==> config.mk <==
export PLATFORM = ihp-sg13g2
export DESIGN_NAME = rom_ctrl_word_sink
export DESIGN_NICKNAME = d
export VERILOG_FILES = /design/src/rtl/rom_ctrl_sink_pkg.sv /design/src/rtl/rom_ctrl_sink_obuf.sv /design/src/rtl/rom_ctrl_word_sink.sv
export SDC_FILE = /design/constraint.sdc
export NUM_CORES = 1
export LEC_CHECK = 0
export BUFFER_PORTS_ARGS = -buffer_cell sg13g2_buf_2
export CAP_MARGIN = 25
export CELL_PAD_IN_SITES_DETAIL_PLACEMENT = 0
export CELL_PAD_IN_SITES_GLOBAL_PLACEMENT = 1
export CORE_MARGIN = 24
export CORE_UTILIZATION = 30
export DETAILED_ROUTE_END_ITERATION = 6
export HOLD_SLACK_MARGIN = 0.08
export PLACE_DENSITY_LB_ADDON = 0.1
export RECOVER_POWER = 25
export SLEW_MARGIN = 30
export SYNTH_ARGS = -nofsm -noshare
export SYNTH_HDL_FRONTEND = slang
export SYNTH_SLANG_ARGS = --single-unit
export TNS_END_PERCENT = 100
==> constraint.sdc <==
create_clock -name clk_i -period 1.3 [get_ports clk_i]
set_input_delay 0.13 -clock clk_i [delete_from_list [all_inputs] [get_ports clk_i]]
set_output_delay 0.13 -clock clk_i [all_outputs]
set_load 0.1 [all_outputs]
==> src/rtl/rom_ctrl_sink_pkg.sv <==
// rom_ctrl_sink_pkg: shared state encoding and sizing helper for the ROM checker word sink.
package rom_ctrl_sink_pkg;

   typedef enum logic [1:0] {StHash, StTop, StDone, StErr} sink_state_e;

   function automatic int unsigned calc_nontop(input int unsigned depth, input int unsigned top_count);
      return depth - top_count;
   endfunction

endpackage

==> src/rtl/rom_ctrl_sink_obuf.sv <==
// rom_ctrl_sink_obuf: one-entry registered valid/ready output stage.
module rom_ctrl_sink_obuf #(
   parameter int unsigned W = 41
) (
   input  logic         clk_i,
   input  logic         rst_ni,
   input  logic         load_i,
   input  logic [W-1:0] data_i,
   input  logic         ready_i,
   output logic         valid_o,
   output logic [W-1:0] data_o
);

   logic         valid_q, valid_d;
   logic [W-1:0] data_q, data_d;

   always_comb begin
      valid_d = load_i | (valid_q & ~ready_i);
      data_d  = load_i ? data_i : (valid_q & ready_i) ? '0 : data_q;
   end

   always_ff @(posedge clk_i or negedge rst_ni) begin
      if (!rst_ni) begin
         valid_q <= 1'b0;
         data_q  <= '0;
      end else begin
         valid_q <= valid_d;
         data_q  <= data_d;
      end
   end

   assign valid_o = valid_q;
   assign data_o  = data_q;

endmodule

==> src/rtl/rom_ctrl_word_sink.sv <==
// rom_ctrl_word_sink: forwards non-top ROM words to KMAC, captures the top words as the
// expected digest and flags out-of-order or mis-tagged words.
module rom_ctrl_word_sink
   import rom_ctrl_sink_pkg::*;
#(
   parameter  int unsigned RomDepth    = 16,
   parameter  int unsigned RomTopCount = 2,
   parameter  int unsigned DW          = 40,
   localparam int unsigned AW          = RomDepth > 1 ? $clog2(RomDepth) : 1
) (
   input  logic                      clk_i,
   input  logic                      rst_ni,
   input  logic                      word_vld_i,
   output logic                      word_rdy_o,
   input  logic [AW-1:0]             word_addr_i,
   input  logic [DW-1:0]             word_data_i,
   input  logic                      word_last_nontop_i,
   output logic                      kmac_valid_o,
   output logic [DW-1:0]             kmac_data_o,
   output logic                      kmac_last_o,
   input  logic                      kmac_ready_i,
   output logic [RomTopCount*DW-1:0] exp_digest_o,
   output logic                      exp_vld_o,
   output logic                      err_o
);

   localparam int unsigned NonTop = calc_nontop(RomDepth, RomTopCount);

   sink_state_e   state_q, state_d;
   logic [AW-1:0] exp_addr_q, exp_addr_d;
   logic          xfer, ok, load, cap;
   logic [DW:0]   obuf_q;

   always_comb begin
      word_rdy_o = state_q == StHash ? (~kmac_valid_o | kmac_ready_i) : state_q == StTop;
      xfer       = word_vld_i & word_rdy_o;
      ok         = (word_addr_i == exp_addr_q) &
                   (word_last_nontop_i == (word_addr_i == AW'(NonTop - 1)));
      load       = xfer & ok & (state_q == StHash);
      cap        = xfer & ok & (state_q == StTop);
      exp_addr_d = (load | cap) ? exp_addr_q + AW'(1) : exp_addr_q;
      state_d    = state_q;
      if (xfer && !ok) state_d = StErr;
      else if (load && word_last_nontop_i) state_d = StTop;
      else if (cap && word_addr_i == AW'(RomDepth - 1)) state_d = StDone;
   end

   always_ff @(posedge clk_i or negedge rst_ni) begin
      if (!rst_ni) begin
         state_q    <= StHash;
         exp_addr_q <= '0;
      end else begin
         state_q    <= state_d;
         exp_addr_q <= exp_addr_d;
      end
   end

   rom_ctrl_sink_obuf #(.W(DW + 1)) u_obuf (
      .clk_i   (clk_i),
      .rst_ni  (rst_ni),
      .load_i  (load),
      .data_i  ({word_last_nontop_i, word_data_i}),
      .ready_i (kmac_ready_i),
      .valid_o (kmac_valid_o),
      .data_o  (obuf_q)
   );

   assign kmac_last_o = obuf_q[DW];
   assign kmac_data_o = obuf_q[DW-1:0];

   // Slot k holds the word at address NonTop + k.
   for (genvar k = 0; k < RomTopCount; k++) begin : g_slot
      logic [DW-1:0] slot_q;
      always_ff @(posedge clk_i or negedge rst_ni) begin
         if (!rst_ni) slot_q <= '0;
         else if (cap && word_addr_i == AW'(NonTop + k)) slot_q <= word_data_i;
      end
      assign exp_digest_o[k*DW +: DW] = slot_q;
   end

   assign exp_vld_o = state_q == StDone;
   assign err_o     = state_q == StErr;

   a_kmac_stable: assert property (@(posedge clk_i) disable iff (!rst_ni)
      kmac_valid_o && !kmac_ready_i |=> kmac_valid_o && $stable(kmac_data_o) && $stable(kmac_last_o));
   a_excl: assert property (@(posedge clk_i) disable iff (!rst_ni) !(exp_vld_o && err_o));
   a_vld_sticky: assert property (@(posedge clk_i) disable iff (!rst_ni) exp_vld_o |=> exp_vld_o);
   a_err_sticky: assert property (@(posedge clk_i) disable iff (!rst_ni) err_o |=> err_o);

endmodule

# == Word level (Yosys, flattened, before mapping) ==
# Cells that the tools add are included.
# word_totals
output_inout_bits,125
ff_bits,128
wordCells,41
# classes
n_bitwise,12
muxes,6
n_eq_ne,8
addsub,1
n_reduce_logical,8
# op_table
operator,count
41-bit 2-to-1 mux,2
"4-bit == test, second input constant",3
1-bit bitwise AND,7
2-bit 2-to-1 mux,3
"4-bit by 1-bit adder with 4-bit output, second input constant",1
"2-bit == test, second input constant",2
4-bit == test,1
1-bit logical AND,4
1-bit bitwise OR,3
3-bit nonzero test,1
"2-bit by 1-bit == test with 1-bit output, second input constant",1
2-bit zero test,1
1-bit inverter,2
2-bit nonzero test,1
1-bit == test,1
1-bit zero test,1
1-bit 2-to-1 mux,1

# == Depth between registers and ports, before layout ==
# Gate-level depths: netlist (run 1).
# logic_depth
depth_word,10
ltp_mapped,7
ltp_nobuf,5

# == Cells and area by module ==
# A second synthesis (run 1) with hierarchy kept.
# unflattened
cells_unflattened,396
hier_area_um2,9607.2
# modules_own_cells
module,area_each_um2,instances,seq_area_each_um2,cells_each
rom_ctrl_word_sink,6252.4,1,4213.0,214
rom_ctrl_sink_obuf,3354.8,1,2057.5,182

# == Worst setup path after synthesis (run 1) ==
# No wires, ideal clock.
# synth_path
path_type,register to register
from,register u_obuf.valid_q (netlist: u_obuf.valid_o)
to,register g_slot[1].slot_q[31]
path_stages_with_launch,7
setup_time_ns,0.126
arrival_time_ns,1.456
setup_slack_ns,-0.283
t_required_ns,1.174
path_buffers,2
cell_sequence,dfrbpq_1 nand2b_1 o21ai_1 or4_1 buf_1 buf_1 mux2_1
# synth_between
elab_chain_cells,7
# synth_lines
element,line_no,rtl
start: declaration,rom_ctrl_sink_obuf.sv:14,"logic valid_q, valid_d;"
start signal: assignment,rom_ctrl_sink_obuf.sv:27,valid_q <= valid_d;
1-bit inverter,rom_ctrl_word_sink.sv:35,word_rdy_o = state_q == StHash ? (~kmac_valid_o | kmac_ready_i) : state_q == StTop;
1-bit bitwise OR,rom_ctrl_word_sink.sv:35,
1-bit 2-to-1 mux,rom_ctrl_word_sink.sv:35,
1-bit bitwise AND,rom_ctrl_word_sink.sv:36,xfer = word_vld_i & word_rdy_o;
1-bit bitwise AND (2 in a row),rom_ctrl_word_sink.sv:40,cap = xfer & ok & (state_q == StTop);
1-bit logical AND,rom_ctrl_word_sink.sv:76,else if (cap && word_addr_i == AW'(NonTop + k)) slot_q <= word_data_i;
end signal: assignment,rom_ctrl_word_sink.sv:76,
end: declaration,rom_ctrl_word_sink.sv:73,logic [DW-1:0] slot_q;
# Every way passes these cells.
# A chain may end at the register's enable or synchronous reset.

# == Worst setup path after layout (run 1) ==
# layout_path
from,register exp_addr_q[3]
to,register g_slot[1].slot_q[21]
# layout_between
elab_chain_cells,5
# layout_lines
element,line_no,rtl
start: declaration,rom_ctrl_word_sink.sv:30,"logic [AW-1:0] exp_addr_q, exp_addr_d;"
start signal: assignment,rom_ctrl_word_sink.sv:54,exp_addr_q <= exp_addr_d;
4-bit == test,rom_ctrl_word_sink.sv:37,ok = (word_addr_i == exp_addr_q) &
1-bit bitwise AND,rom_ctrl_word_sink.sv:37,
1-bit bitwise AND (2 in a row),rom_ctrl_word_sink.sv:40,
1-bit logical AND,rom_ctrl_word_sink.sv:76,
# Every way passes these cells.

==> results.json, run 1 <==
{
  "powerDensity_mw_per_mm2": 786.8,
  "end_kind": "flip-flop",
  "clock_power_share": 0.463,
  "port_buffers": 173,
  "max_cap_viol_count": 0,
  "ant_nets": 0,
  "row_count": 46,
  "grt_pass1_wl_mm": 33.90,
  "clock-root-buffer": "buf_8",
  "final_layout_size_suffix_gt1_frac": 0.3678,
  "synth_commonest_cells": "128 x dfrbpq_1, 122 x mux2_1, 42 x and2_1",
  "syn-num-nets": 403,
  "core-area_mm2": 0.03096,
  "area_growth_pct": 46.43,
  "synth_cell_type_count": 26,
  "whs_ns": 0.2001,
  "postPlaceCellArea_mm2": 0.01157,
  "yosys.area.top_type": "dfrbpq_1",
  "r2r_slack_ns": 0.06,
  "seqPwrFrac": 0.493,
  "reg2reg_from": "exp_addr_q[3]",
  "yosysSeqAreaShare": 0.6582,
  "timing.final.crit_share": 0.9516,
  "ys_ff_latch": 128,
  "grt_max_degree": 17,
  "cts_max_level": 5,
  "reg2reg_to": "g_slot[1].slot_q[21]",
  "max_freq_mhz": 808.3,
  "postSynthAreaPerCell_um2": 26.91,
  "min_period_ns": 1.237,
  "power_frac_comb": 0.045,
  "grt_pass1_vias": 4403,
  "violations": "max-fanout violations",
  "relSlewSlack": 0.8863,
  "p_int_mw": 9.228,
  "gp_congestion": 0.5529,
  "setup_viol": 0,
  "crit_arrival_ns": 1.49,
  "rsz0062_at_grt": "true",
  "tap_cells": 0,
  "grt.overflow.total": 0,
  "ys_warn_count": 1,
  "cts_sinks": 128,
  "die_h_um": 226.2,
  "worst_pin_slew_ns": 0.2851,
  "vias_per_cell": 5.523,
  "cts_tree": "built",
  "clock_path_buffers": 3,
  "drv_slew": 0,
  "dieArea_mm2": 0.05117,
  "die_w_um": 226.2,
  "cts-buffers-inserted": 49,
  "start_util": 0.3077,
  "io_pins": 174,
  "drc": 0,
  "start_kind": "flip-flop",
  "final_nets": 727,
  "hp-start": "word_addr_i[2]",
  "holdPathStages": 6,
  "drtIter0Drc": 122,
  "cp_max_fo": 8,
  "final_cell_area_mm2": 0.01395,
  "drv_fanout": 1,
  "synth_area_leaders": "dfrbpq_1 66%, mux2_1 23%, and2_1 4.0%",
  "clk_pin_slew_worst_paths_ns": 0.02,
  "skew_ns": 0.02389,
  "num_antenna_cells": 0,
  "report.power.total_mw": 10.98,
  "outcome": "finished, violations left",
  "yosysTopAreaCellShare": 0.6582,
  "syn-cell-area_mm2": 0.009527,
  "antenna_found_initial": 0,
  "hold_path_class": "primary input to flip-flop",
  "hpwl_mm": 18.12,
  "wl_mm": 23.06,
  "synthFlopType": "dfrbpq_1",
  "p_sw_mw": 1.747,
  "drtPass1Iterations": 4,
  "r2r_cells": 6,
  "min_to": "exp_addr_q[1]",
  "insertion_delay_ns": 0.38,
  "leakage_nw": 1187,
  "grt_util_all_layers": 0.06073,
  "crit_required_ns": 1.55,
  "synthCells": 354,
  "path_class": "flip-flop to flip-flop",
  "vias": 3739,
  "post-synth-top-count-cell": "dfrbpq_1",
  "wl_per_cell_um": 34.06,
  "sw_frac_of_total": 0.1592,
  "peakVddDrop_v": 0.005286,
  "hold_viol_final": 0
}
## per-layer routing
metal	routed length, um	track usage
Metal2	11370	0.1331
Metal3	11680	0.1115
Metal4	4	0
Metal5	0	0
## metrics by stage
stage               TNS (ns)  cells  setup slack [ns]    util
floorplan             -1.446    354          -0.07231       -
global placement           0    575           0.01190  0.3736
detailed placement  -0.09723    575          -0.01983  0.3736
CTS                        0    669          0.009547  0.4458
global route         -0.1368    677          -0.02194  0.4505
finish                     0    677           0.06287  0.4505
## worst max path at each step
stage / from / to / slack [ns] / cells past startpoint
after floorplan: u_obuf.valid_o / g_slot[0].slot_q[10] / -0.07 / 6
after global placement: exp_addr_q[1] / g_slot[0].slot_q[19] / 0.01 / 6
after detailed placement: exp_addr_q[1] / g_slot[0].slot_q[24] / -0.02 / 6
after CTS: exp_addr_q[2] / u_obuf.data_o[30] / 0.01 / 8
after global routing: exp_addr_q[2] / exp_addr_q[3] / -0.02 / 6
final: exp_addr_q[3] / g_slot[1].slot_q[21] / 0.06 / 6
## placed cells by master (no fill, tap or decap), types with 2 or more instances in the layout
master,n
buf_8,44
nor2_1,5
o21ai_1,2
mux2_1,122
or4_1,2
dfrbpq_1,126
and2_1,42
nand4_1,2
nand2b_1,2
buf_16,17
dlygate4sd3_1,45
nor2b_1,3
nand3b_1,2
nand2_1,6
nand3_1,2
dfrbpq_2,2
a21o_1,2
buf_1,51
xnor2_1,6
buf_4,8
buf_2,177
## power by group through the flow
stage	clock (mW)	sequential [mW]	combinational [mW]
detailed placement	0	5.45	0.416
floorplan	0	5.56	0.101
finish	5.08	5.41	0.489
global placement	0	5.45	0.416
global route	5.35	5.41	0.523
CTS	5.14	5.41	0.498
## final cells by class
class / instances / area, um2
multi-input cells: 206 / 3035
fillers: 1786 / 17010
flip-flops and latches: 128 / 6274
inverters: 1 / 5.443
repair buffers: 292 / 3124
clock buffers: 50 / 1511
## cell families after synthesis
logic type | after synthesis | synth area share
buffers and inverters | 20 | 0.02361
XOR/XNOR | 7 | 0.01066
flip-flops | 128 | 0.6582
AO/OA/AOI/OAI | 5 | 0.005523
multiplexers | 122 | 0.2323
AND/OR/NAND/NOR | 72 | 0.06970
## registers in the layout (all words and copies together) (netlist names)
register and cells:
g_slot.slot_q 80, u_obuf.data_o 41, exp_addr_q 4, state_q 2, u_obuf.valid_o 1
## worst max-delay path: stages (launching register included)
cell      delay [ns]
dfrbpq_1        0.18
and4_1          0.16
nand4_1         0.13
or4_1           0.30
buf_8           0.13
buf_8           0.10
mux2_1          0.13
## what timing repair did
action	CTS	global route
hold endpoints to repair	125	1
setup buffers	0	7
setup endpoints to repair	15	48
gates cloned	0	0
resized for setup	1	13
pin swaps	2	7
hold buffers	44	1
No activity file was read; power rests on OpenSTA's default activity.
==> run 2, diff against run 1 <==
CORE_UTILIZATION = 42   (was 30)
SYNTH_HIERARCHICAL = 1   (was unset)
==> run 2 against run 1 <==
  * The flow finishes with violations (max-fanout violations, negative setup slack)
  * Largest cell class unchanged
  * Routed wire length down 2.8%
  * Critical path type unchanged
  * Hold slack better by 0.042 ns
  * Sequential share of layout area down 2.6 points
  * Die area down 22%
  * Register-to-register slack worse by 0.25 ns
  * Core utilization up 21 points
  * Clock power about the same
==> results.json, run 2 <==
{
  "outcome": "finished, violations left",
  "violations": "max-fanout violations, negative setup slack",
  "path_cells": "xor2_1 -> nor4_2 -> nand3b_1 -> buf_1 -> buf_2 -> buf_2 -> nor4_2 -> buf_8 -> mux2_1",
  "post-synth-top-count-cell": "dfrbpq_1",
  "vias_per_cell": 5.438,
  "end_kind": "flip-flop",
  "min_period_ns": 1.484,
  "whs_ns": 0.2424,
  "hold_path_class": "primary input to async pin",
  "yosysTopAreaCellShare": 0.6527,
  "synthFlopType": "dfrbpq_1",
  "vias": 4035,
  "preCtsSetupSlack_ns": -0.2206,
  "area_growth_pct": 54.09,
  "hold_viol_final": 0,
  "hpwl_mm": 17.13,
  "path_class": "flip-flop to flip-flop",
  "io_pins": 174,
  "num_antenna_cells": 0,
  "ant_nets": 0,
  "port_buffers": 173,
  "powerDensity_mw_per_mm2": 745.2,
  "wl_mm": 22.42,
  "grt_pass1_wl_mm": 33.04,
  "gp_congestion": 0.5736,
  "clock-root-buffer": "buf_8",
  "yosysSeqAreaShare": 0.6527,
  "grt_max_degree": 17,
  "grt.overflow.total": 0,
  "setup_viol": 124,
  "core-area_mm2": 0.02229,
  "drc": 0,
  "synth_commonest_cells": "128 x dfrbpq_1, 80 x mux2_1, 44 x nand2_1, 44 x o21ai_1, 42 x nand2b_1",
  "setup_ws_ns": -0.1837,
  "peakVddDrop_v": 0.01041,
  "drtIter0Drc": 144,
  "ys_warn_count": 4,
  "crit_family": "simple AND/OR/NAND/NOR gates",
  "max_freq_mhz": 674.0,
  "timing.final.crit_share": 1.141,
  "final_common_cell": "buf_2",
  "grt_pass1_vias": 4537,
  "drv_fanout": 1,
  "cp_max_fo": 8,
  "clock_path_buffers": 3,
  "drtPass1Iterations": 4,
  "cp_num_buf_inv": 4,
  "cts_sinks": 128,
  "synthCells": 396,
  "drv_slew": 0,
  "max_cap_viol_count": 0,
  "top_register": "g_slot.slot_q",
  "dr_wl_metal4_um": 170,
  "relSlewSlack": 0.9077,
  "start_kind": "flip-flop",
  "yosys.area.top_type": "dfrbpq_1",
  "cpPeakStageDelay_ns": 0.19,
  "rsz0062_at_grt": "true",
  "layout_common_cells": "182 x buf_2, 126 x dfrbpq_1, 80 x mux2_1",
  "report.power.total_mw": 11.03,
  "synth_cell_type_count": 24,
  "syn-num-nets": 445,
  "clk_pin_slew_worst_paths_ns": 0.02,
  "cts_max_level": 5,
  "die_h_um": 199.2,
  "routed-wl-metal3_mm": 10.52,
  "crit_required_ns": 1.54,
  "grt_util_all_layers": 0.07504,
  "insertion_delay_ns": 0.37,
  "slowest_stage": "dfrbpq_2",
  "path_depth": 9,
  "wl_metal2_mm": 11.73,
  "skew_ns": 0.009249,
  "cts_tree": "built",
  "antenna_found_initial": 0,
  "die_w_um": 199.2,
  "tap_cells": 0,
  "final_layout_size_suffix_gt1_frac": 0.3962,
  "syn-cell-area_mm2": 0.009607,
  "dieArea_mm2": 0.03970,
  "row_count": 39,
  "ys_ff_latch": 128,
  "cts-buffers-inserted": 49,
  "start_util": 0.4310,
  "wl_per_cell_um": 30.21,
  "final_nets": 792,
  "leakage_nw": 633.0,
  "r2r_cells": 9,
  "postSynthAreaPerCell_um2": 24.26,
  "synth_area_leaders": "dfrbpq_1 65%, mux2_1 15%, o21ai_1 4.2%",
  "worst_pin_slew_ns": 0.2315,
  "largest_reg_flops": 80,
  "crit_arrival_ns": 1.73
}
-- run 2: changes by cell type in the layout (fill, tap and decap cells not counted), moves of 5 or more --
cell      change
buf_8        +16
nand2_2       +7
buf_16       +12
nand2b_1     +40
o21ai_1      +42
mux2_1       -42
nand2_1      +31
buf_2         +5
xor2_1        +5
and2_1       -39
-- run 2: worst paths after layout --
kind,from,slack [ns],to
max,exp_addr_q[3],-0.18,g_slot[1].slot_q[3]
min,rst_ni,0.24,g_slot[0].slot_q[24]
max reg2reg,exp_addr_q[3],-0.18,g_slot[1].slot_q[3]
min reg2reg,u_obuf/data_o[15],0.30,u_obuf/data_o[15]
max in group asynchronous,rst_ni,0.71,u_obuf/valid_o
min in group clk_i,u_obuf/data_o[15],0.30,u_obuf/data_o[15]
-- run 2: area by class of cell --
cell class,instances,area (um2)
multi-input cells,240,2983
repair buffers,319,4008
flip-flops and latches,128,6274
fillers,988,7486
clock buffers,50,1511
inverters,5,27.22
-- run 2: timing repair --
action / in CTS / in global routing
setup buffers: 8 / 3
hold buffers: 43 / 0
gates cloned: 0 / 0
endpoints found under the setup margin: 121 / 127
pin swaps: 4 / 6
resized for setup: 29 / 41
endpoints found under the hold margin: 124 / 0
-- run 2: stage by stage --
| stage | area, um2 | util | cells | TNS [ns] |
|---|---|---|---|---|
| 5_1_grt | 14800 | 0.6641 | 742 | -27.58 |
| 2_1_floorplan | 9725 | - | 396 | -44.47 |
| 3_3_place_gp | 11770 | 0.5282 | 638 | -11.45 |
| 3_5_place_dp | 11770 | 0.5282 | 638 | -16.81 |
| 6_report | 14800 | 0.6641 | 742 | -17.24 |
| 4_1_cts | 14340 | 0.6434 | 739 | -11.38 |
-- run 2: where the power goes --
group	internal (mW)	total (mW)	switching, mW
sequential	5.40	5.43	0.0237
combinational	0.198	0.517	0.318
clock	3.65	5.09	1.44
-- run 2: layer usage --
metal | vias to the layer above | share of wire | GRT usage
Metal1 | 2147 | - | -
Metal2 | 1855 | 0.52 | 0.1768
Metal3 | 33 | 0.47 | 0.1275
Metal4 | 0 | 0.0076 | 0.0007886
Metal5 | - | 0 | 0
-- run 2: logic make-up (layout without fill, tap and decap cells) --
group	Yosys count	after routing	share of synthesized area
flip-flops	128	128	0.6527
AND/OR/NAND/NOR	105	105	0.09594
multiplexers	80	80	0.1511
AO/OA/AOI/OAI	47	47	0.04476
buffers and inverters	28	374	0.04344
XOR/XNOR	8	8	0.01209
-- run 2: worst register-to-register path: cells and delay by family (launching register included) --
family,cells,stage delay [ns]
flops,1,0.19
mux,1,0.16
simple gates,3,0.47
buf+inv,4,0.44
xor+xnor,1,0.11
==> run 3, diff against run 2 <==
CORE_ASPECT_RATIO = 0.8   (was unset)
==> run 3 against run 2 <==
  * The run still ends with max-fanout violations, negative setup slack unresolved
  * Critical path depth unchanged
  * Power shrank 0.19%
  * Global-route usage increased by 0.10 points
  * First-iteration DRC count up 18%
  * Sequential cell count is the same
  * Clock power about the same
  * Via count decreased by 0.62%
  * Non-clock buffer count shrank 4
  * Sequential power barely moved
  * Sequential share of layout area grew 0.16 points
  * Critical endpoint is now g_slot[0].slot_q[6]
  * Largest power group unchanged
==> results.json, run 3 (synthesized netlist as in run 2, its figures left out) <==
{
  "insertion_delay_ns": 0.36,
  "hpwl_mm": 17.47,
  "dp_cells": 628,
  "num_antenna_cells": 0,
  "setup_viol": 110,
  "die_h_um": 183.3,
  "port_buffers": 173,
  "start_util": 0.4298,
  "largest_reg_flops": 80,
  "vias_per_cell": 5.434,
  "hold_path_class": "primary input to async pin",
  "setup_ws_ns": -0.06505,
  "final_cells": 738,
  "crit_arrival_ns": 1.61,
  "outcome": "finished, violations left",
  "cp_max_fo": 8,
  "area_growth_pct": 53.54,
  "max_freq_mhz": 732.6,
  "cts_sinks": 128,
  "drtPass1Iterations": 4,
  "crit_required_ns": 1.54,
  "row_count": 35,
  "drtIter0Drc": 170,
  "r2r_slack_ns": -0.07,
  "clk_pin_slew_worst_paths_ns": 0.02,
  "antenna_found_initial": 0,
  "final_util": 0.6599,
  "cts_max_level": 5,
  "io_pins": 174,
  "cts_tree": "built",
  "gp_congestion": 0.5600,
  "reg2reg_from": "exp_addr_q[0]",
  "ant_nets": 0,
  "drv_slew": 0,
  "dieArea_mm2": 0.03979,
  "powerDensity_mw_per_mm2": 746.4,
  "drv_fanout": 1,
  "min_period_ns": 1.365,
  "path_class": "flip-flop to flip-flop",
  "relSlewSlack": 0.9053,
  "drc": 0,
  "r2r_cells": 9,
  "preCtsSetupSlack_ns": -0.2272,
  "violations": "max-fanout violations, negative setup slack",
  "cts-buffers-inserted": 49,
  "grt_pass1_vias": 4461,
  "wl_mm": 22.75,
  "grt.overflow.total": 0,
  "top_register": "g_slot.slot_q",
  "report.power.total_mw": 11.01,
  "grt_max_degree": 17,
  "tap_cells": 0,
  "die_w_um": 217.1,
  "reg2reg_to": "g_slot[0].slot_q[6]",
  "grt_pass1_wl_mm": 33.88,
  "final_common_cell": "buf_2",
  "clock-root-buffer": "buf_8",
  "core-area_mm2": 0.02235,
  "final_nets": 788,
  "vias": 4010,
  "wl_per_cell_um": 30.83,
  "critPathLaunch": "exp_addr_q[0]",
  "rsz0062_at_grt": "true",
  "start_kind": "flip-flop",
  "max_cap_viol_count": 0,
  "skew_ns": 0.004433,
  "worst_pin_slew_ns": 0.2375,
  "peakVddDrop_v": 0.01086,
  "end_kind": "flip-flop",
  "hold_viol_final": 0,
  "leakage_nw": 631.8,
  "clock_path_buffers": 3,
  "grt_util_all_layers": 0.07605,
  "timing.final.crit_share": 1.050,
  "final_layout_size_suffix_gt1_frac": 0.3767,
  "layout_common_cells": "174 x buf_2, 125 x dfrbpq_1, 80 x mux2_1"
}
## run 3: through the flow
| step | TNS, ns | hold slack [ns] | cell area [um2] |
|---|---|---|---|
| after floorplan | -44.47 | 0.2256 | 9725 |
| after global placement | -13.30 | 0.2858 | 11710 |
| after detailed placement | -20.07 | 0.2905 | 11710 |
| after CTS | -6.860 | -0.04920 | 14440 |
| after global routing | -16.84 | 0.2124 | 14750 |
| final | -4.274 | 0.2002 | 14750 |
## run 3: worst max path at each step
| stage | cells past startpoint | slack (ns) | to |
|---|---|---|---|
| after floorplan | 5 | -0.45 | g_slot[0].slot_q[0] |
| after global placement | 8 | -0.15 | g_slot[0].slot_q[21] |
| after detailed placement | 11 | -0.23 | u_obuf/data_o[36] |
| after CTS | 8 | -0.10 | g_slot[0].slot_q[29] |
| after global routing | 9 | -0.17 | g_slot[0].slot_q[20] |
| final | 9 | -0.07 | g_slot[0].slot_q[6] |
## run 3: what timing repair did
action                     CTS  global route
pin swaps                    4             8
hold endpoints to repair   123             3
gates resized for setup     34            27
cloned                       0             0
setup buffers               13             7
setup endpoints to repair  122           124
hold buffers                42             1
## run 3: layer usage
| metal | GRT usage | wire length (um) | vias up |
|---|---|---|---|
| Metal5 | 0 | 0 | - |
| Metal4 | 0.0005559 | 137 | 0 |
| Metal2 | 0.1863 | 12370 | 1836 |
| Metal1 | - | - | 2147 |
| Metal3 | 0.1244 | 10250 | 27 |
## run 3: worst max-delay path, stage by stage, from the launching register on
cell and delay, ns:
dfrbpq_1 0.18, xor2_1 0.11, nor4_2 0.14, nand3b_1 0.11, buf_4 0.10, nor4_2 0.14, buf_4 0.15, buf_16 0.09
buf_16 0.08, mux2_1 0.15
## run 3: report_power, final
part / switching [mW] / internal (mW) / total, mW
logic: 0.315 / 0.203 / 0.518
clock network: 1.42 / 3.65 / 5.06
registers: 0.0230 / 5.41 / 5.43
## run 3: layout make-up
class,instances,area (um2)
Multi-Input combinational cell,240,2961
Sequential cell,128,6276
Timing Repair Buffer,315,3975
Fill cell,1013,7602
Inverter,5,27.22
Clock buffer,50,1511
